--- config.mk ---
export PLATFORM = ihp-sg13g2
export DESIGN_NAME = multiply_map_engine
export DESIGN_NICKNAME = d
export VERILOG_FILES = /design/src/rtl/multiply_map_engine.sv
export SDC_FILE = /design/constraint.sdc
export NUM_CORES = 1
export LEC_CHECK = 0
export ABC_AREA = 1
export BUFFER_PORTS_ARGS = -buffer_cell sg13g2_buf_2
export CORE_UTILIZATION = 45
export CTS_BUF_LIST = sg13g2_buf_8
export CTS_CLUSTER_SIZE = 7
export DETAILED_ROUTE_END_ITERATION = 7
export GPL_ROUTABILITY_DRIVEN = 0
export HOLD_SLACK_MARGIN = 0.15
export MAX_ROUTING_LAYER = Metal4
export PLACE_DENSITY = 0.66
export SLEW_MARGIN = 20
export SYNTH_ARGS = -nofsm -noshare
export SYNTH_HDL_FRONTEND = slang
export SYNTH_SLANG_ARGS = --single-unit
--- constraint.sdc ---
create_clock -name clk -period 3.8 [get_ports clk]
set_input_delay 0.19 -clock clk [delete_from_list [all_inputs] [get_ports clk]]
set_output_delay 0.19 -clock clk [all_outputs]
set_load 0.05 [all_outputs]
--- src/rtl/multiply_map_engine.sv ---
// multiply_map_engine: sequential u32[origin+i] *= u32[modifier+i] executor with snapshot-safe ordering.
// Build macro MULTIPLY_MAP_SAT_EN saturates products to all-ones instead of truncating them.
module multiply_map_engine #(
  parameter int ADDR_W    = 8,
  parameter int DATA_W    = 32,
  parameter int NUM_FLAGS = 4,
  parameter int SEL_W     = 3
) (
  input  logic                 clk,
  input  logic                 rst,
  input  logic                 cmd_valid,
  output logic                 cmd_ready,
  input  logic [ADDR_W-1:0]    cmd_origin,
  input  logic [ADDR_W-1:0]    cmd_modifier,
  input  logic [ADDR_W:0]      cmd_length,
  input  logic [SEL_W-1:0]     cmd_cond_sel,
  input  logic [NUM_FLAGS-1:0] flags,
  output logic                 rd_en,
  output logic [ADDR_W-1:0]    rd_a_addr,
  output logic [ADDR_W-1:0]    rd_b_addr,
  input  logic [DATA_W-1:0]    rd_a_data,
  input  logic [DATA_W-1:0]    rd_b_data,
  output logic                 wr_en,
  output logic [ADDR_W-1:0]    wr_addr,
  output logic [DATA_W-1:0]    wr_data,
  output logic                 busy,
  output logic                 done,
  output logic                 skipped
);

  typedef enum logic [1:0] {
    IDLE  = 2'd0,
    RUN   = 2'd1,
    DRAIN = 2'd2,
    FIN   = 2'd3
  } state_t;

  localparam logic [ADDR_W-1:0] ADDR_ONE = {{(ADDR_W-1){1'b0}}, 1'b1};
  localparam logic [ADDR_W:0]   CNT_ONE  = {{ADDR_W{1'b0}}, 1'b1};

  state_t              state_r;
  state_t              next_state_s;
  logic                accept_s;
  logic                skip_s;
  logic [ADDR_W:0]     cnt_r;
  logic [ADDR_W:0]     len_r;
  logic                desc_r;
  logic                rd_en_r;
  logic [ADDR_W-1:0]   rd_a_addr_r;
  logic [ADDR_W-1:0]   rd_b_addr_r;
  logic                data_vld_r;
  logic [ADDR_W-1:0]   a_addr_d1_r;
  logic                wr_en_r;
  logic [ADDR_W-1:0]   wr_addr_r;
  logic [DATA_W-1:0]   wr_data_r;
  logic                cmd_ready_r;
  logic                busy_r;
  logic                done_r;
  logic                skipped_r;

  function automatic logic cond_eval(input logic [SEL_W-1:0] sel, input logic [NUM_FLAGS-1:0] f);
    logic result;
    result = (sel == {SEL_W{1'b0}});
    for (int k = 0; k < NUM_FLAGS; k++) begin
      result = result | ((int'(sel) == (k + 1)) & f[k]);
    end
    return result;
  endfunction

  function automatic logic [DATA_W-1:0] mul_word(input logic [DATA_W-1:0] a, input logic [DATA_W-1:0] b);
`ifdef MULTIPLY_MAP_SAT_EN
    logic [2*DATA_W-1:0] full;
    full = {{DATA_W{1'b0}}, a} * {{DATA_W{1'b0}}, b};
    if (full[2*DATA_W-1:DATA_W] != {DATA_W{1'b0}}) begin
      return {DATA_W{1'b1}};
    end else begin
      return full[DATA_W-1:0];
    end
`else
    return a * b;
`endif
  endfunction

  assign accept_s = cmd_valid && (state_r == IDLE);
  assign skip_s   = !cond_eval(cmd_cond_sel, flags) || (cmd_length == {(ADDR_W+1){1'b0}});

  // Next-state decode.
  always_comb begin
    next_state_s = state_r;
    case (state_r)
      IDLE: begin
        if (accept_s) begin
          next_state_s = skip_s ? FIN : RUN;
        end else begin
          next_state_s = IDLE;
        end
      end
      RUN: begin
        if (cnt_r == len_r) begin
          next_state_s = DRAIN;
        end else begin
          next_state_s = RUN;
        end
      end
      // The last product is in flight while data_vld_r is high.
      DRAIN: begin
        if (!data_vld_r) begin
          next_state_s = FIN;
        end else begin
          next_state_s = DRAIN;
        end
      end
      FIN:     next_state_s = IDLE;
      default: next_state_s = IDLE;
    endcase
  end

  // State register.
  always_ff @(posedge clk) begin
    if (rst) begin
      state_r <= IDLE;
    end else begin
      state_r <= next_state_s;
    end
  end

  // Read issue, operand pipeline, product register and status outputs.
  always_ff @(posedge clk) begin
    if (rst) begin
      cmd_ready_r <= 1'b1;
      busy_r      <= 1'b0;
      done_r      <= 1'b0;
      skipped_r   <= 1'b0;
      cnt_r       <= {(ADDR_W+1){1'b0}};
      len_r       <= {(ADDR_W+1){1'b0}};
      desc_r      <= 1'b0;
      rd_en_r     <= 1'b0;
      rd_a_addr_r <= {ADDR_W{1'b0}};
      rd_b_addr_r <= {ADDR_W{1'b0}};
      data_vld_r  <= 1'b0;
      a_addr_d1_r <= {ADDR_W{1'b0}};
      wr_en_r     <= 1'b0;
      wr_addr_r   <= {ADDR_W{1'b0}};
      wr_data_r   <= {DATA_W{1'b0}};
    end else begin
      cmd_ready_r <= (next_state_s == IDLE);
      busy_r      <= (next_state_s != IDLE);
      done_r      <= (next_state_s == FIN);
      skipped_r   <= (next_state_s == FIN) && (state_r == IDLE);
      data_vld_r  <= rd_en_r;
      a_addr_d1_r <= rd_a_addr_r;
      wr_en_r     <= data_vld_r;
      if (data_vld_r) begin
        wr_addr_r <= a_addr_d1_r;
        wr_data_r <= mul_word(rd_a_data, rd_b_data);
      end
      // Walking downwards when modifier < origin keeps every read ahead of the write that clobbers it.
      if (accept_s && !skip_s) begin
        len_r   <= cmd_length;
        desc_r  <= (cmd_modifier < cmd_origin);
        cnt_r   <= CNT_ONE;
        rd_en_r <= 1'b1;
        if (cmd_modifier < cmd_origin) begin
          rd_a_addr_r <= cmd_origin + cmd_length[ADDR_W-1:0] - ADDR_ONE;
          rd_b_addr_r <= cmd_modifier + cmd_length[ADDR_W-1:0] - ADDR_ONE;
        end else begin
          rd_a_addr_r <= cmd_origin;
          rd_b_addr_r <= cmd_modifier;
        end
      end else if ((state_r == RUN) && (cnt_r != len_r)) begin
        cnt_r   <= cnt_r + CNT_ONE;
        rd_en_r <= 1'b1;
        if (desc_r) begin
          rd_a_addr_r <= rd_a_addr_r - ADDR_ONE;
          rd_b_addr_r <= rd_b_addr_r - ADDR_ONE;
        end else begin
          rd_a_addr_r <= rd_a_addr_r + ADDR_ONE;
          rd_b_addr_r <= rd_b_addr_r + ADDR_ONE;
        end
      end else begin
        rd_en_r <= 1'b0;
      end
    end
  end

  assign cmd_ready = cmd_ready_r;
  assign busy      = busy_r;
  assign done      = done_r;
  assign skipped   = skipped_r;
  assign rd_en     = rd_en_r;
  assign rd_a_addr = rd_a_addr_r;
  assign rd_b_addr = rd_b_addr_r;
  assign wr_en     = wr_en_r;
  assign wr_addr   = wr_addr_r;
  assign wr_data   = wr_data_r;

endmodule

# Word level (Yosys, flattened, before mapping)
# Index checks and enable logic that the tools add are counted.
# Widths: inputs -> output; s select.
# totals
ff_bits	92
latch_bits	0
ramBits	0
rom_bits	0
output_inout_bits	62
mem_count	0
# op_classes
addsub	9
mul	1
div	0
n_lt_le_gt_ge	1
eq_ne	10
n_shift	0
n_mux	17
bitwise	8
reduce_logical	14
# ops
op	count
$mux 8	8
$mul 32x32->32	1
$sub 8x1->8 const B	4
$add 8x1->8 const B	2
$add 8x8->8	2
$add 9x1->9 const B	1
$eq 3x3->1 const B	3
$eq 9x9->1	1
$logic_not 9->1	1
$ne 9x9->1	1
$lt 8x8->1	1
$pmux 2 s4	1
$eq 2x2->1 const B	3
$mux 2	3
$mux 1	5
$and 1x1->1	4
$logic_and 1x1->1	4
$logic_not 2->1	2
$or 1x1->1	4
$reduce_bool 2->1	2
$eq 3x2->1 const B	1
$logic_not 3->1	1
$eq 2x1->1 const B	1
$logic_not 1->1	2
2 further kinds	2

# Logic depth before layout (Yosys ltp)
# Gate-level depths: netlist (run 1).
# depth
depth_word	13
depth_mapped	52

# Worst setup path after synthesis (run 1)
# OpenSTA, ideal clock, no wires.
# synth_path
kind	input-to-reg
start	input rd_b_data[6]
end	register wr_data_r[31], in the netlist wr_data[31]
setup_ns	0.119
t_arrival_ns	3.396
setup_slack_ns	0.285
path_stages	37
path_buffers	2
path_cell_list	buf_16 > buf_16 > nand2_2 > xor2_1 > xor2_1 > xor2_1 > xnor2_1 > xnor2_1 > xnor2_1 > xor2_1 > xnor2_1 > xor2_1 > xor2_1 > xor2_1 > xor2_1 > nor2b_1 > a21o_2 > xor2_1 > xnor2_1 > nor2_2 > inv_2 > nand2_2 > nor2_2 > nand2_2 > nand2_2 > nand2_2 > nand2_2 > nand2_2 > nand2_2 > nand3_1 > nand2_2 > nand3_1 > nand2_2 > nand3_1 > nand2_2 > nor2_2 > nor2_2
# synth_between
elab_chain_len	1
# synth_lines
item	line	source
start, declared	22	input logic [DATA_W-1:0] rd_b_data,
$mul 32x32->32	80	return a * b;
end signal, assigned	144	wr_data_r <= {DATA_W{1'b0}};
end signal, assigned	155	wr_data_r <= mul_word(rd_a_data, rd_b_data);
end, declared	55	logic [DATA_W-1:0] wr_data_r;
# No other way between the ends.
# A chain may end at the register's enable or synchronous reset.

# Worst setup path in the final report (run 1)
# layout_path
start	input rd_a_data[14]
end	register wr_data_r[31], in the netlist wr_data[31]
# layout_between
elab_chain_len	1
# layout_lines
item	line	source
start, declared	21	input logic [DATA_W-1:0] rd_a_data,
$mul 32x32->32	80	
# No other way between the ends.

==> impl_metrics.sql, run 1 <==
INSERT INTO impl_metrics (metric_group, metric, value, unit) VALUES
('run_status', 'status', 'finished, violations left', ''),
('run_status', 'violations', 'fanout limit', ''),
('route', 'wl_per_cell', '18.1', 'um'),
('setup_path', 'worst_ep_required_time', '3.91', 'ns'),
('sta', 'share_of_the_cycle_needed_by_the_critical_path_after_routing', '98.8', '%'),
('floorplanning', 'initial_core_util', '45.7', '%'),
('floorplanning', 'horizontal_die_dimension', '349', 'um'),
('clocking', 'cts.sinks', '92', ''),
('route', 'routed_wl', '95400', 'um'),
('finish', 'postLayoutCellArea', '0.0533', 'mm^2'),
('finish', 'multiInputGateArea', '0.0339', 'mm^2'),
('sta', 'fin_worst_skew', '0.00493', 'ns'),
('synthesis', 'synth-seq-area-share', '10.2', '%'),
('route', 'initialDrtViolationCount', '1146', ''),
('route', 'total_via_count_after_detailed_routing', '26500', ''),
('setup_path', 'arrival', '3.86', 'ns'),
('finish', 'layout.cells.most_common', 'sg13g2_buf_1', ''),
('setup_path', 'reg2reg_capture_point', 'rd_a_addr[5]$_SDFFE_PP0P_', ''),
('setup_path', 'cp-startpoint', 'rd_a_data[14]', ''),
('route', 'post-route-drc-count', '0', ''),
('setup_path', 'setup.worst_path.end', 'wr_data[31]$_SDFFE_PP0P_', ''),
('finish', 'finalNetCount', '5364', ''),
('global_routing', 'initial_antenna_violation_count', '0', ''),
('setup_path', 'timing.critical_path.from_type', 'input pin', ''),
('worst_hold_path', 'holdCritPathClass', 'in2reg', ''),
('setup_path', 'worst-path-max-fanout', '6', ''),
('sta', 'slew_headroom', '85.4', '%'),
('route', 'detail_route.vias_per_cell', '5.04', ''),
('clocking', 'cts-root-to-sink-buffers', '2', ''),
('sta', 'finalWorstPathRequiredPeriod', '3.75', 'ns'),
('setup_path', 'r2r_slack', '1.85', 'ns'),
('clocking', 'numCtsBuffers', '17', ''),
('setup_path', 'end_kind', 'register', ''),
('synthesis', 'synthDominantAreaCellType', 'sg13g2_xnor2_1', ''),
('sta', 'max_freq', '0.266', 'GHz'),
('synthesis', 'main_area_contributors_after_synthesis', 'sg13g2_xnor2_1, sg13g2_nand2_1, sg13g2_xor2_1', ''),
('synthesis', 'postSynthRegisterBits', '92', ''),
('sta', 'setup_viol', '0', ''),
('finish', 'final_layout_size_suffix_gt1_share', '10.1', '%'),
('route', 'detailedRoute.firstPassIterationCount', '5', ''),
('setup_path', 'worstReg2RegStart', 'cnt_r[0]$_SDFFE_PP0P_', ''),
('synthesis', 'synth.lib_cells_used.distinct', '36', ''),
('synthesis', 'synth_top_area_share', '16.8', '%'),
('global_routing', 'globalRouteTotalUtil', '13.8', '%'),
('setup_path', 'worst-r2r-cell-count', '11', ''),
('placement', 'dp_hpwl', '83400', 'um'),
('finish', 'antenna_cells', '0', ''),
('placement', 'placed_area', '0.0520', 'mm^2'),
('synthesis', 'cell_count_after_synthesis', '4091', ''),
('synthesis', 'synthesis.area_per_instance', '10.8', 'um^2'),
('run', 'max_cap_viol_count', '0', ''),
('floorplanning', 'n_tap_cell', '0', ''),
('clocking', 'cts_max_level', '4', ''),
('finish', 'layout.area.seq', '0.00451', 'mm^2'),
('placement', 'place.port_buffers', '160', ''),
('finish', 'layout_common_cells', 'sg13g2_buf_1, sg13g2_nand2_1, sg13g2_xnor2_1', ''),
('setup_path', 'critical_path.max_stage_delay', '0.18', 'ns'),
('global_routing', 'global_route_wire_length_before_repair', '153000', 'um'),
('sta', 'setup_repair_after_global_routing_missed_its_margin', 'true', ''),
('clocking', 'cts_root_buffer', 'sg13g2_buf_8', ''),
('finish', 'area_growth', '20.1', '%'),
('floorplanning', 'rows', '82', ''),
('floorplanning', 'core_area', '0.0972', 'mm^2'),
('clocking', 'cts_tree', 'built', ''),
('clocking', 'clkTransAtPathRegs', '0.03', 'ns'),
('floorplanning', 'die_height', '349', 'um'),
('finish', 'fillers', '6035', ''),
('global_routing', 'grt_start_max_net_pins', '17', ''),
('sta', 'hold_viol_final', '0', ''),
('setup_path', 'worst-setup-path-type', 'in2reg', ''),
('floorplanning', 'io_pins', '161', ''),
('global_routing', 'first_global_vias', '26000', ''),
('clocking', 'hold_buffers', '0', ''),
('sta', 'worst-slew-pin-transition', '0.367', 'ns'),
('route', 'postRouteAntennaNets', '0', ''),
('sta', 'max_fanout_violation_count', '1', ''),
('clocking', 'clock_latency', '0.23', 'ns'),
('floorplanning', 'fp.dieArea', '0.122', 'mm^2'),
('sta', 'finalMaxSlewViolations', '0', ''),
('synthesis', 'yosys_warnings', '1', ''),
('synthesis', 'syn_area', '0.0444', 'mm^2'),
('global_routing', 'grt-ovfl-total', '0', ''),
('setup_path', 'cpMaxStageDelayCell', 'sg13g2_xor2_1', '');
[sequential cells by signal, indices dropped and copies added, names as in the netlist, 2 cells and up]
signal / count
wr_addr: 8
rd_a_addr: 8
a_addr_d1_r: 8
state_r: 2
rd_b_addr: 8
cnt_r: 9
wr_data: 32
len_r: 9
[worst min path at each step]
stage,from,to,slack (ns),cells after the start
4_1_cts,cmd_length[8],len_r[8]$_SDFFE_PP0P_,0.17,3
6_report,cmd_length[0],len_r[0]$_SDFFE_PP0P_,0.18,3
3_5_place_dp,rd_en$_SDFF_PP0_,data_vld_r$_SDFF_PP0_,0.27,1
5_1_grt,cmd_length[8],len_r[8]$_SDFFE_PP0P_,0.16,3
2_1_floorplan,a_addr_d1_r[0]$_SDFF_PP0_,wr_addr[0]$_SDFFE_PP0P_,0.26,2
3_3_place_gp,rd_en$_SDFF_PP0_,data_vld_r$_SDFF_PP0_,0.26,1
[cell usage after synthesis]
cell type / instances
sg13g2_nor2b_1: 99
sg13g2_inv_1: 467
sg13g2_nand2_2: 118
sg13g2_nor2_1: 301
sg13g2_tiehi: 1
sg13g2_a221oi_1: 19
sg13g2_nor3_1: 10
sg13g2_and3_1: 1
sg13g2_nand3_1: 167
sg13g2_xor2_1: 411
sg13g2_buf_4: 33
sg13g2_a21o_2: 1
sg13g2_a22oi_1: 38
sg13g2_buf_16: 27
sg13g2_buf_8: 39
sg13g2_dfrbpq_1: 92
sg13g2_nand2b_2: 9
sg13g2_nor4_1: 2
sg13g2_nand2_1: 857
sg13g2_or2_1: 7
sg13g2_a21oi_1: 324
sg13g2_inv_4: 2
sg13g2_o21ai_1: 147
sg13g2_inv_2: 13
sg13g2_or2_2: 3
sg13g2_nor2b_2: 9
sg13g2_nand4_1: 7
sg13g2_nand2b_1: 114
sg13g2_nand3b_1: 8
sg13g2_a21oi_2: 4
sg13g2_xnor2_1: 512
sg13g2_buf_1: 78
sg13g2_and2_1: 72
sg13g2_nor2_2: 10
sg13g2_buf_2: 31
sg13g2_a21o_1: 58
[per-stage QoR]
stage | setup slack, ns | setup TNS, ns | utilization, % | hold WS [ns] | std cells
after detailed placement | -0.191 | -0.800 | 53.5 | 0.265 | 5182
after CTS | 0.0455 | 0 | 53.9 | 0.168 | 5203
after global routing | -0.336 | -1.84 | 54.8 | 0.162 | 5267
after floorplan | 0.285 | 0 | - | 0.261 | 4182
final | 0.0458 | 0 | 54.8 | 0.177 | 5267
after global placement | -0.0962 | -0.233 | 53.5 | 0.260 | 5182
[cell families after synthesis]
| group | share of synthesized area (%) |
|---|---|
| AO/OA/AOI/OAI | 13.0 |
| buffers and inverters | 13.8 |
| XOR/XNOR | 30.2 |
| AND/OR/NAND/NOR | 32.8 |
| other | 0.0164 |
| flip-flops | 10.2 |
[per-layer routing]
layer,GRT usage (%),routed length (um),vias to the layer above
Metal3,15.5,39300,479
Metal4,0.0899,3330,0
Metal5,-,0,-
Metal2,25.3,52800,11200
Metal1,-,-,14900
[worst max-delay path, delay by kind of cell]
| family | cells | cell delay [ns] |
|---|---|---|
| buf+inv | 3 | 0.28 |
| xor+xnor | 14 | 2.22 |
| compound gates | 1 | 0.11 |
| simple gates | 17 | 1.07 |
[what timing repair did]
| item | CTS | global route |
|---|---|---|
| resized for setup | 0 | 74 |
| setup buffers | 0 | 64 |
| endpoints found under the setup margin | 0 | 8 |
[final cells by class]
type | instances | share of cell area (%)
multi-input cells | 3308 | 63.7
repair buffers | 1272 | 20.8
flip-flops and latches | 92 | 8.46
inverters | 482 | 4.99
tie cells | 92 | 1.25
clock buffers | 17 | 0.753
clock inverters | 4 | 0.0409
Power of run 1 is not shown: default switching activity piles up to over one toggle a cycle in this logic, so the estimate is an artifact.
==> inputs of run 2 (changes only) <==
--- a/config.mk
+++ b/config.mk
@@ -7,14 +7,14 @@
 export LEC_CHECK = 0
 export ABC_AREA = 1
 export BUFFER_PORTS_ARGS = -buffer_cell sg13g2_buf_2
-export CORE_UTILIZATION = 45
+export CORE_UTILIZATION = 52
 export CTS_BUF_LIST = sg13g2_buf_8
 export CTS_CLUSTER_SIZE = 7
 export DETAILED_ROUTE_END_ITERATION = 7
 export GPL_ROUTABILITY_DRIVEN = 0
 export HOLD_SLACK_MARGIN = 0.15
 export MAX_ROUTING_LAYER = Metal4
-export PLACE_DENSITY = 0.66
+export PLACE_DENSITY = 0.74
 export SLEW_MARGIN = 20
 export SYNTH_ARGS = -nofsm -noshare
 export SYNTH_HDL_FRONTEND = slang
==> impl_metrics.sql, run 2 (synthesis results as in run 1) <==
INSERT INTO impl_metrics (metric_group, metric, value, unit) VALUES
('run_status', 'status', 'finished, violations left', ''),
('run_status', 'violations', 'fanout limit', ''),
('global_routing', 'first_global_vias', '24900', ''),
('global_routing', 'grt_busiest_layer', 'Metal2', ''),
('run', 'max_cap_viol_count', '0', ''),
('clocking', 'clkTransAtPathRegs', '0.03', 'ns'),
('clocking', 'cts_tree', 'built', ''),
('route', 'detailroute.wirelength.metal4', '4740', 'um'),
('finish', 'antenna_cells', '0', ''),
('floorplanning', 'fp.dieArea', '0.107', 'mm^2'),
('global_routing', 'grt_metal2_usage', '28.2', '%'),
('setup_path', 'worst_ep_required_time', '3.91', 'ns'),
('finish', 'layout.cells.most_common', 'sg13g2_nand2_1', ''),
('setup_path', 'r2r_slack', '1.82', 'ns'),
('placement', 'place.port_buffers', '160', ''),
('placement', 'dp_hpwl', '78100', 'um'),
('clocking', 'cts_max_level', '4', ''),
('setup_path', 'end_kind', 'register', ''),
('clocking', 'clock_latency', '0.23', 'ns'),
('floorplanning', 'core_area', '0.0837', 'mm^2'),
('floorplanning', 'die_height', '327', 'um'),
('global_routing', 'grt_start_max_net_pins', '17', ''),
('finish', 'final_layout_size_suffix_gt1_share', '10.8', '%'),
('setup_path', 'critical_path.max_stage_delay', '0.18', 'ns'),
('sta', 'setup_repair_after_global_routing_missed_its_margin', 'true', ''),
('global_routing', 'globalRoutemetal3Util', '16.1', '%'),
('route', 'detail_route.vias_per_cell', '5.24', ''),
('route', 'wl_metal3', '36400', 'um'),
('global_routing', 'globalRouteTotalUtil', '15.0', '%'),
('route', 'wl_per_cell', '18.5', 'um'),
('clocking', 'cts.sinks', '92', ''),
('route', 'initialDrtViolationCount', '1474', ''),
('route', 'total_via_count_after_detailed_routing', '26100', ''),
('sta', 'finalMaxSlewViolations', '0', ''),
('setup_path', 'worst-r2r-cell-count', '11', ''),
('setup_path', 'crit_path_frequent_cell', 'sg13g2_nand2_2', ''),
('sta', 'finalWorstPathRequiredPeriod', '3.75', 'ns'),
('sta', 'max_fanout_violation_count', '1', ''),
('floorplanning', 'horizontal_die_dimension', '327', 'um'),
('setup_path', 'cp-startpoint', 'rd_a_data[5]', ''),
('finish', 'area_growth', '15.8', '%'),
('global_routing', 'initial_antenna_violation_count', '0', ''),
('setup_path', 'arrival', '3.86', 'ns'),
('sta', 'hold_viol_final', '0', ''),
('worst_hold_path', 'holdCritPathClass', 'in2reg', ''),
('setup_path', 'worst-path-max-fanout', '6', ''),
('finish', 'layout_common_cells', 'sg13g2_nand2_1, sg13g2_buf_1, sg13g2_xnor2_1', ''),
('setup_path', 'timing.critical_path.from_type', 'input pin', ''),
('sta', 'setup_viol', '0', ''),
('clocking', 'numCtsBuffers', '17', ''),
('global_routing', 'grt-ovfl-total', '0', ''),
('setup_path', 'worstReg2RegStart', 'cnt_r[0]$_SDFFE_PP0P_', ''),
('setup_path', 'worst-setup-path-type', 'in2reg', ''),
('sta', 'worst-slew-pin-transition', '0.262', 'ns'),
('global_routing', 'global_route.usage.metal4', '0.337', '%'),
('sta', 'share_of_the_cycle_needed_by_the_critical_path_after_routing', '98.8', '%'),
('finish', 'finalNetCount', '5074', ''),
('setup_path', 'reg2reg_capture_point', 'rd_a_addr[5]$_SDFFE_PP0P_', ''),
('route', 'routed_wl', '91900', 'um'),
('route', 'postRouteAntennaNets', '0', ''),
('clocking', 'hold_buffers', '0', ''),
('route', 'wirelength_metal2', '50800', 'um'),
('sta', 'slew_headroom', '89.5', '%'),
('sta', 'fin_worst_skew', '0.00514', 'ns'),
('floorplanning', 'n_tap_cell', '0', ''),
('clocking', 'cts-root-to-sink-buffers', '2', ''),
('sta', 'max_freq', '0.266', 'GHz'),
('clocking', 'cts_root_buffer', 'sg13g2_buf_8', ''),
('finish', 'largest_register_ff_count', '32', ''),
('route', 'detailedRoute.firstPassIterationCount', '4', ''),
('setup_path', 'cpMaxStageDelayCell', 'sg13g2_xnor2_1', ''),
('floorplanning', 'io_pins', '161', ''),
('global_routing', 'global_route_wire_length_before_repair', '147000', 'um'),
('floorplanning', 'rows', '76', ''),
('sta', 'totalNegativeSetupSlack', '0', 'ns'),
('setup_path', 'setup.worst_path.end', 'wr_data[28]$_SDFFE_PP0P_', ''),
('floorplanning', 'initial_core_util', '53.0', '%'),
('route', 'post-route-drc-count', '0', '');
-- run 2: changes by cell type in the layout (fill, tap and decap cells not counted), moves of 4 or more --
cell,previous run,this run
sg13g2_buf_1,975,714
sg13g2_buf_2,210,180
sg13g2_nand2_1,835,813
sg13g2_nand2_2,140,162
sg13g2_a21oi_1,312,299
sg13g2_a21oi_2,16,29
sg13g2_buf_16,10,14
sg13g2_nor2b_1,93,97
sg13g2_nor2b_2,15,11
-- run 2: worst min-delay path by stage --
stage	startpoint	end	slack, ns	cells after the start
floorplan	a_addr_d1_r[0]$_SDFF_PP0_	wr_addr[0]$_SDFFE_PP0P_	0.26	2
global placement	rd_en$_SDFF_PP0_	data_vld_r$_SDFF_PP0_	0.26	1
detailed placement	rd_en$_SDFF_PP0_	data_vld_r$_SDFF_PP0_	0.26	1
CTS	rst	rd_b_addr[3]$_SDFFE_PP0P_	0.15	2
global route	rst	rd_b_addr[1]$_SDFFE_PP0P_	0.16	2
finish	rst	rd_b_addr[3]$_SDFFE_PP0P_	0.16	2
-- run 2: final cells by class --
class                      count  area [um^2]
clock inverter                 4         21.8
tie                           92          668
sequential                    92         4510
inverter                     482         2670
clock buffer                  17          401
timing repair buffer         982         9050
fill                        4887        32300
multi-input combinational   3308        34000
-- run 2: routing by layer --
metal   up-vias  share of wire, %
Metal1    14300                 -
Metal2    11100                55
Metal3      666                40
Metal4        0               5.2
Metal5        -                 0
-- run 2: metrics by stage --
stage                     cells  cell area (um^2)  setup slack, ns  hold WS, ns  util [%]
final                      4977             51400           0.0463        0.163      61.4
after global routing       4977             51400           -0.242        0.164      61.4
after CTS                  4838             49400           0.0716        0.153      59.0
after detailed placement   4817             49000           -0.145        0.265      58.5
after global placement     4817             49000          -0.0557        0.260      58.5
after floorplan            4182             45000            0.285        0.261         -
-- run 2: repair_timing --
item | 4_1_cts | 5_1_grt
setup buffers | 0 | 139
resized for setup | 0 | 148
endpoints found under the setup margin | 0 | 9
-- run 2: worst max-delay path: cells and delay by family --
family	cells	cell delay, ns
simple gates	38	2.75
buf+inv	7	0.52
xor+xnor	2	0.33
compound gates	1	0.04
Power of run 2 is left out for the same reason.
==> inputs of run 3 (changes only) <==
--- a/config.mk
+++ b/config.mk
@@ -7,14 +7,14 @@
 export LEC_CHECK = 0
 export ABC_AREA = 1
 export BUFFER_PORTS_ARGS = -buffer_cell sg13g2_buf_2
-export CORE_UTILIZATION = 52
+export CORE_UTILIZATION = 35
 export CTS_BUF_LIST = sg13g2_buf_8
 export CTS_CLUSTER_SIZE = 7
 export DETAILED_ROUTE_END_ITERATION = 7
 export GPL_ROUTABILITY_DRIVEN = 0
 export HOLD_SLACK_MARGIN = 0.15
 export MAX_ROUTING_LAYER = Metal4
-export PLACE_DENSITY = 0.74
+export PLACE_DENSITY_LB_ADDON = 0.05
 export SLEW_MARGIN = 20
 export SYNTH_ARGS = -nofsm -noshare
 export SYNTH_HDL_FRONTEND = slang
==> impl_metrics.sql, run 3 (synthesis results as in run 1) <==
INSERT INTO impl_metrics (metric_group, metric, value, unit) VALUES
('route', 'total_via_count_after_detailed_routing', '27000', ''),
('clocking', 'cts-root-to-sink-buffers', '2', ''),
('route', 'detailedRoute.firstPassIterationCount', '5', ''),
('setup_path', 'timing.critical_path.depth', '47', ''),
('setup_path', 'timing.critical_path.from_type', 'input pin', ''),
('setup_path', 'critical_path.max_stage_delay', '0.16', 'ns'),
('floorplanning', 'io_pins', '161', ''),
('finish', 'finalNetCount', '5651', ''),
('global_routing', 'globalRouteTotalUtil', '12.3', '%'),
('sta', 'share_of_the_cycle_needed_by_the_critical_path_after_routing', '99.9', '%'),
('run_status', 'violations', 'fanout limit', ''),
('sta', 'finalWorstPathRequiredPeriod', '3.80', 'ns'),
('sta', 'min_setup_slack_post_route', '0.00397', 'ns'),
('finish', 'final_layout_size_suffix_gt1_share', '10.8', '%'),
('setup_path', 'timing.critical_path.max_delay_family', 'simple AND/OR/NAND/NOR gates', ''),
('setup_path', 'worstPathBufferInverterCount', '22', ''),
('sta', 'max_fanout_violation_count', '1', ''),
('finish', 'antenna_cells', '0', ''),
('sta', 'finalMaxSlewViolations', '0', ''),
('clocking', 'cts.sinks', '92', ''),
('route', 'initialDrtViolationCount', '984', ''),
('worst_hold_path', 'holdCritPathClass', 'in2reg', ''),
('finish', 'layout_common_cells', 'sg13g2_buf_1, sg13g2_nand2_1, sg13g2_xnor2_1', ''),
('floorplanning', 'die_height', '391', 'um'),
('sta', 'fin_worst_skew', '0.00847', 'ns'),
('clocking', 'cts_root_buffer', 'sg13g2_buf_8', ''),
('floorplanning', 'n_tap_cell', '0', ''),
('placement', 'place.port_buffers', '160', ''),
('global_routing', 'global_route_wire_length_before_repair', '166000', 'um'),
('setup_path', 'worst-path-max-fanout', '8', ''),
('setup_path', 'arrival', '3.91', 'ns'),
('finish', 'fillers', '8501', ''),
('global_routing', 'grt-ovfl-total', '0', ''),
('worst_hold_path', 'hold-path-cell-count', '3', ''),
('clocking', 'cts_max_level', '4', ''),
('floorplanning', 'core_area', '0.125', 'mm^2'),
('clocking', 'clock_latency', '0.24', 'ns'),
('setup_path', 'crit_path_frequent_cell', 'sg13g2_buf_1', ''),
('finish', 'layout.cells.most_common', 'sg13g2_buf_1', ''),
('sta', 'holdWs', '0.172', 'ns'),
('floorplanning', 'initial_core_util', '35.5', '%'),
('setup_path', 'worst_ep_required_time', '3.91', 'ns'),
('floorplanning', 'horizontal_die_dimension', '391', 'um'),
('clocking', 'numCtsBuffers', '17', ''),
('route', 'post-route-drc-count', '0', ''),
('setup_path', 'worst-r2r-cell-count', '10', ''),
('sta', 'hold_viol_final', '0', ''),
('placement', 'place_ws', '-0.177', 'ns'),
('finish', 'largest_register_ff_count', '32', ''),
('global_routing', 'first_global_vias', '26900', ''),
('run_status', 'status', 'finished, violations left', ''),
('floorplanning', 'rows', '93', ''),
('sta', 'max_freq', '0.263', 'GHz'),
('clocking', 'clkTransAtPathRegs', '0.03', 'ns'),
('sta', 'slew_headroom', '85.8', '%'),
('floorplanning', 'fp.dieArea', '0.153', 'mm^2'),
('placement', 'dp_hpwl', '93500', 'um'),
('sta', 'setup_repair_after_global_routing_missed_its_margin', 'true', ''),
('finish', 'postLayoutCellArea', '0.0560', 'mm^2'),
('global_routing', 'grt_start_max_net_pins', '17', ''),
('route', 'postRouteAntennaNets', '0', ''),
('sta', 'setup_viol', '0', ''),
('setup_path', 'end_kind', 'register', ''),
('route', 'wl_per_cell', '19.2', 'um'),
('setup_path', 'cpMaxStageDelayCell', 'sg13g2_nand3_1', ''),
('placement', 'placed_area', '0.0537', 'mm^2'),
('sta', 'worst-slew-pin-transition', '0.357', 'ns'),
('route', 'detail_route.vias_per_cell', '4.86', ''),
('route', 'routed_wl', '107000', 'um'),
('run', 'max_cap_viol_count', '0', ''),
('setup_path', 'worst-setup-path-type', 'in2reg', ''),
('global_routing', 'initial_antenna_violation_count', '0', ''),
('clocking', 'cts_tree', 'built', ''),
('finish', 'area_growth', '26.2', '%');
[run 3: layout make-up]
class / count / area [um^2] / share of cell area (%)
clock inverters: 4 / 21.8 / 0.0389
clock buffers: 17 / 401 / 0.717
multi-input cells: 3308 / 34100 / 60.9
inverters: 482 / 2660 / 4.76
flip-flops and latches: 92 / 4510 / 8.05
repair buffers: 1559 / 13600 / 24.4
tie cells: 92 / 668 / 1.19
[run 3: repair_timing]
item,in CTS,in global routing
setup endpoints to repair,0,12
resized for setup,0,153
setup buffers,0,129
hold buffers,2,0
endpoints found under the hold margin,6,0
[run 3: per-stage QoR]
stage | std cells | setup TNS, ns | util (%)
floorplan | 4182 | 0 | -
global placement | 5405 | -0.536 | 42.9
detailed placement | 5405 | -0.726 | 42.9
CTS | 5428 | 0 | 43.3
global route | 5554 | -1.55 | 44.8
finish | 5554 | 0 | 44.8
[run 3: worst min-delay path, stage by stage]
cell,delay [ns]
sg13g2_buf_2,0.07
sg13g2_inv_1,0.05
sg13g2_a21oi_1,0.06
[run 3: path summary, 6_finish.rpt]
kind                               from                         to  slack, ns
setup / recovery           rd_b_data[5]   wr_data[14]$_SDFFE_PP0P_      0.004
setup reg to reg  cnt_r[0]$_SDFFE_PP0P_  rd_a_addr[6]$_SDFFE_PP0P_       1.76
hold / removal            cmd_length[0]      len_r[0]$_SDFFE_PP0P_       0.17
hold reg to reg        rd_en$_SDFF_PP0_      data_vld_r$_SDFF_PP0_       0.28
[run 3: per-layer routing]
metal   track usage (%)  vias to the layer above  wire length, um
Metal5                -                        -                0
Metal4            0.140                        0             2020
Metal3             14.6                      230            46100
Metal2             21.6                    11300            58400
Metal1                -                    15500                -
Power of run 3 is left out for the same reason.
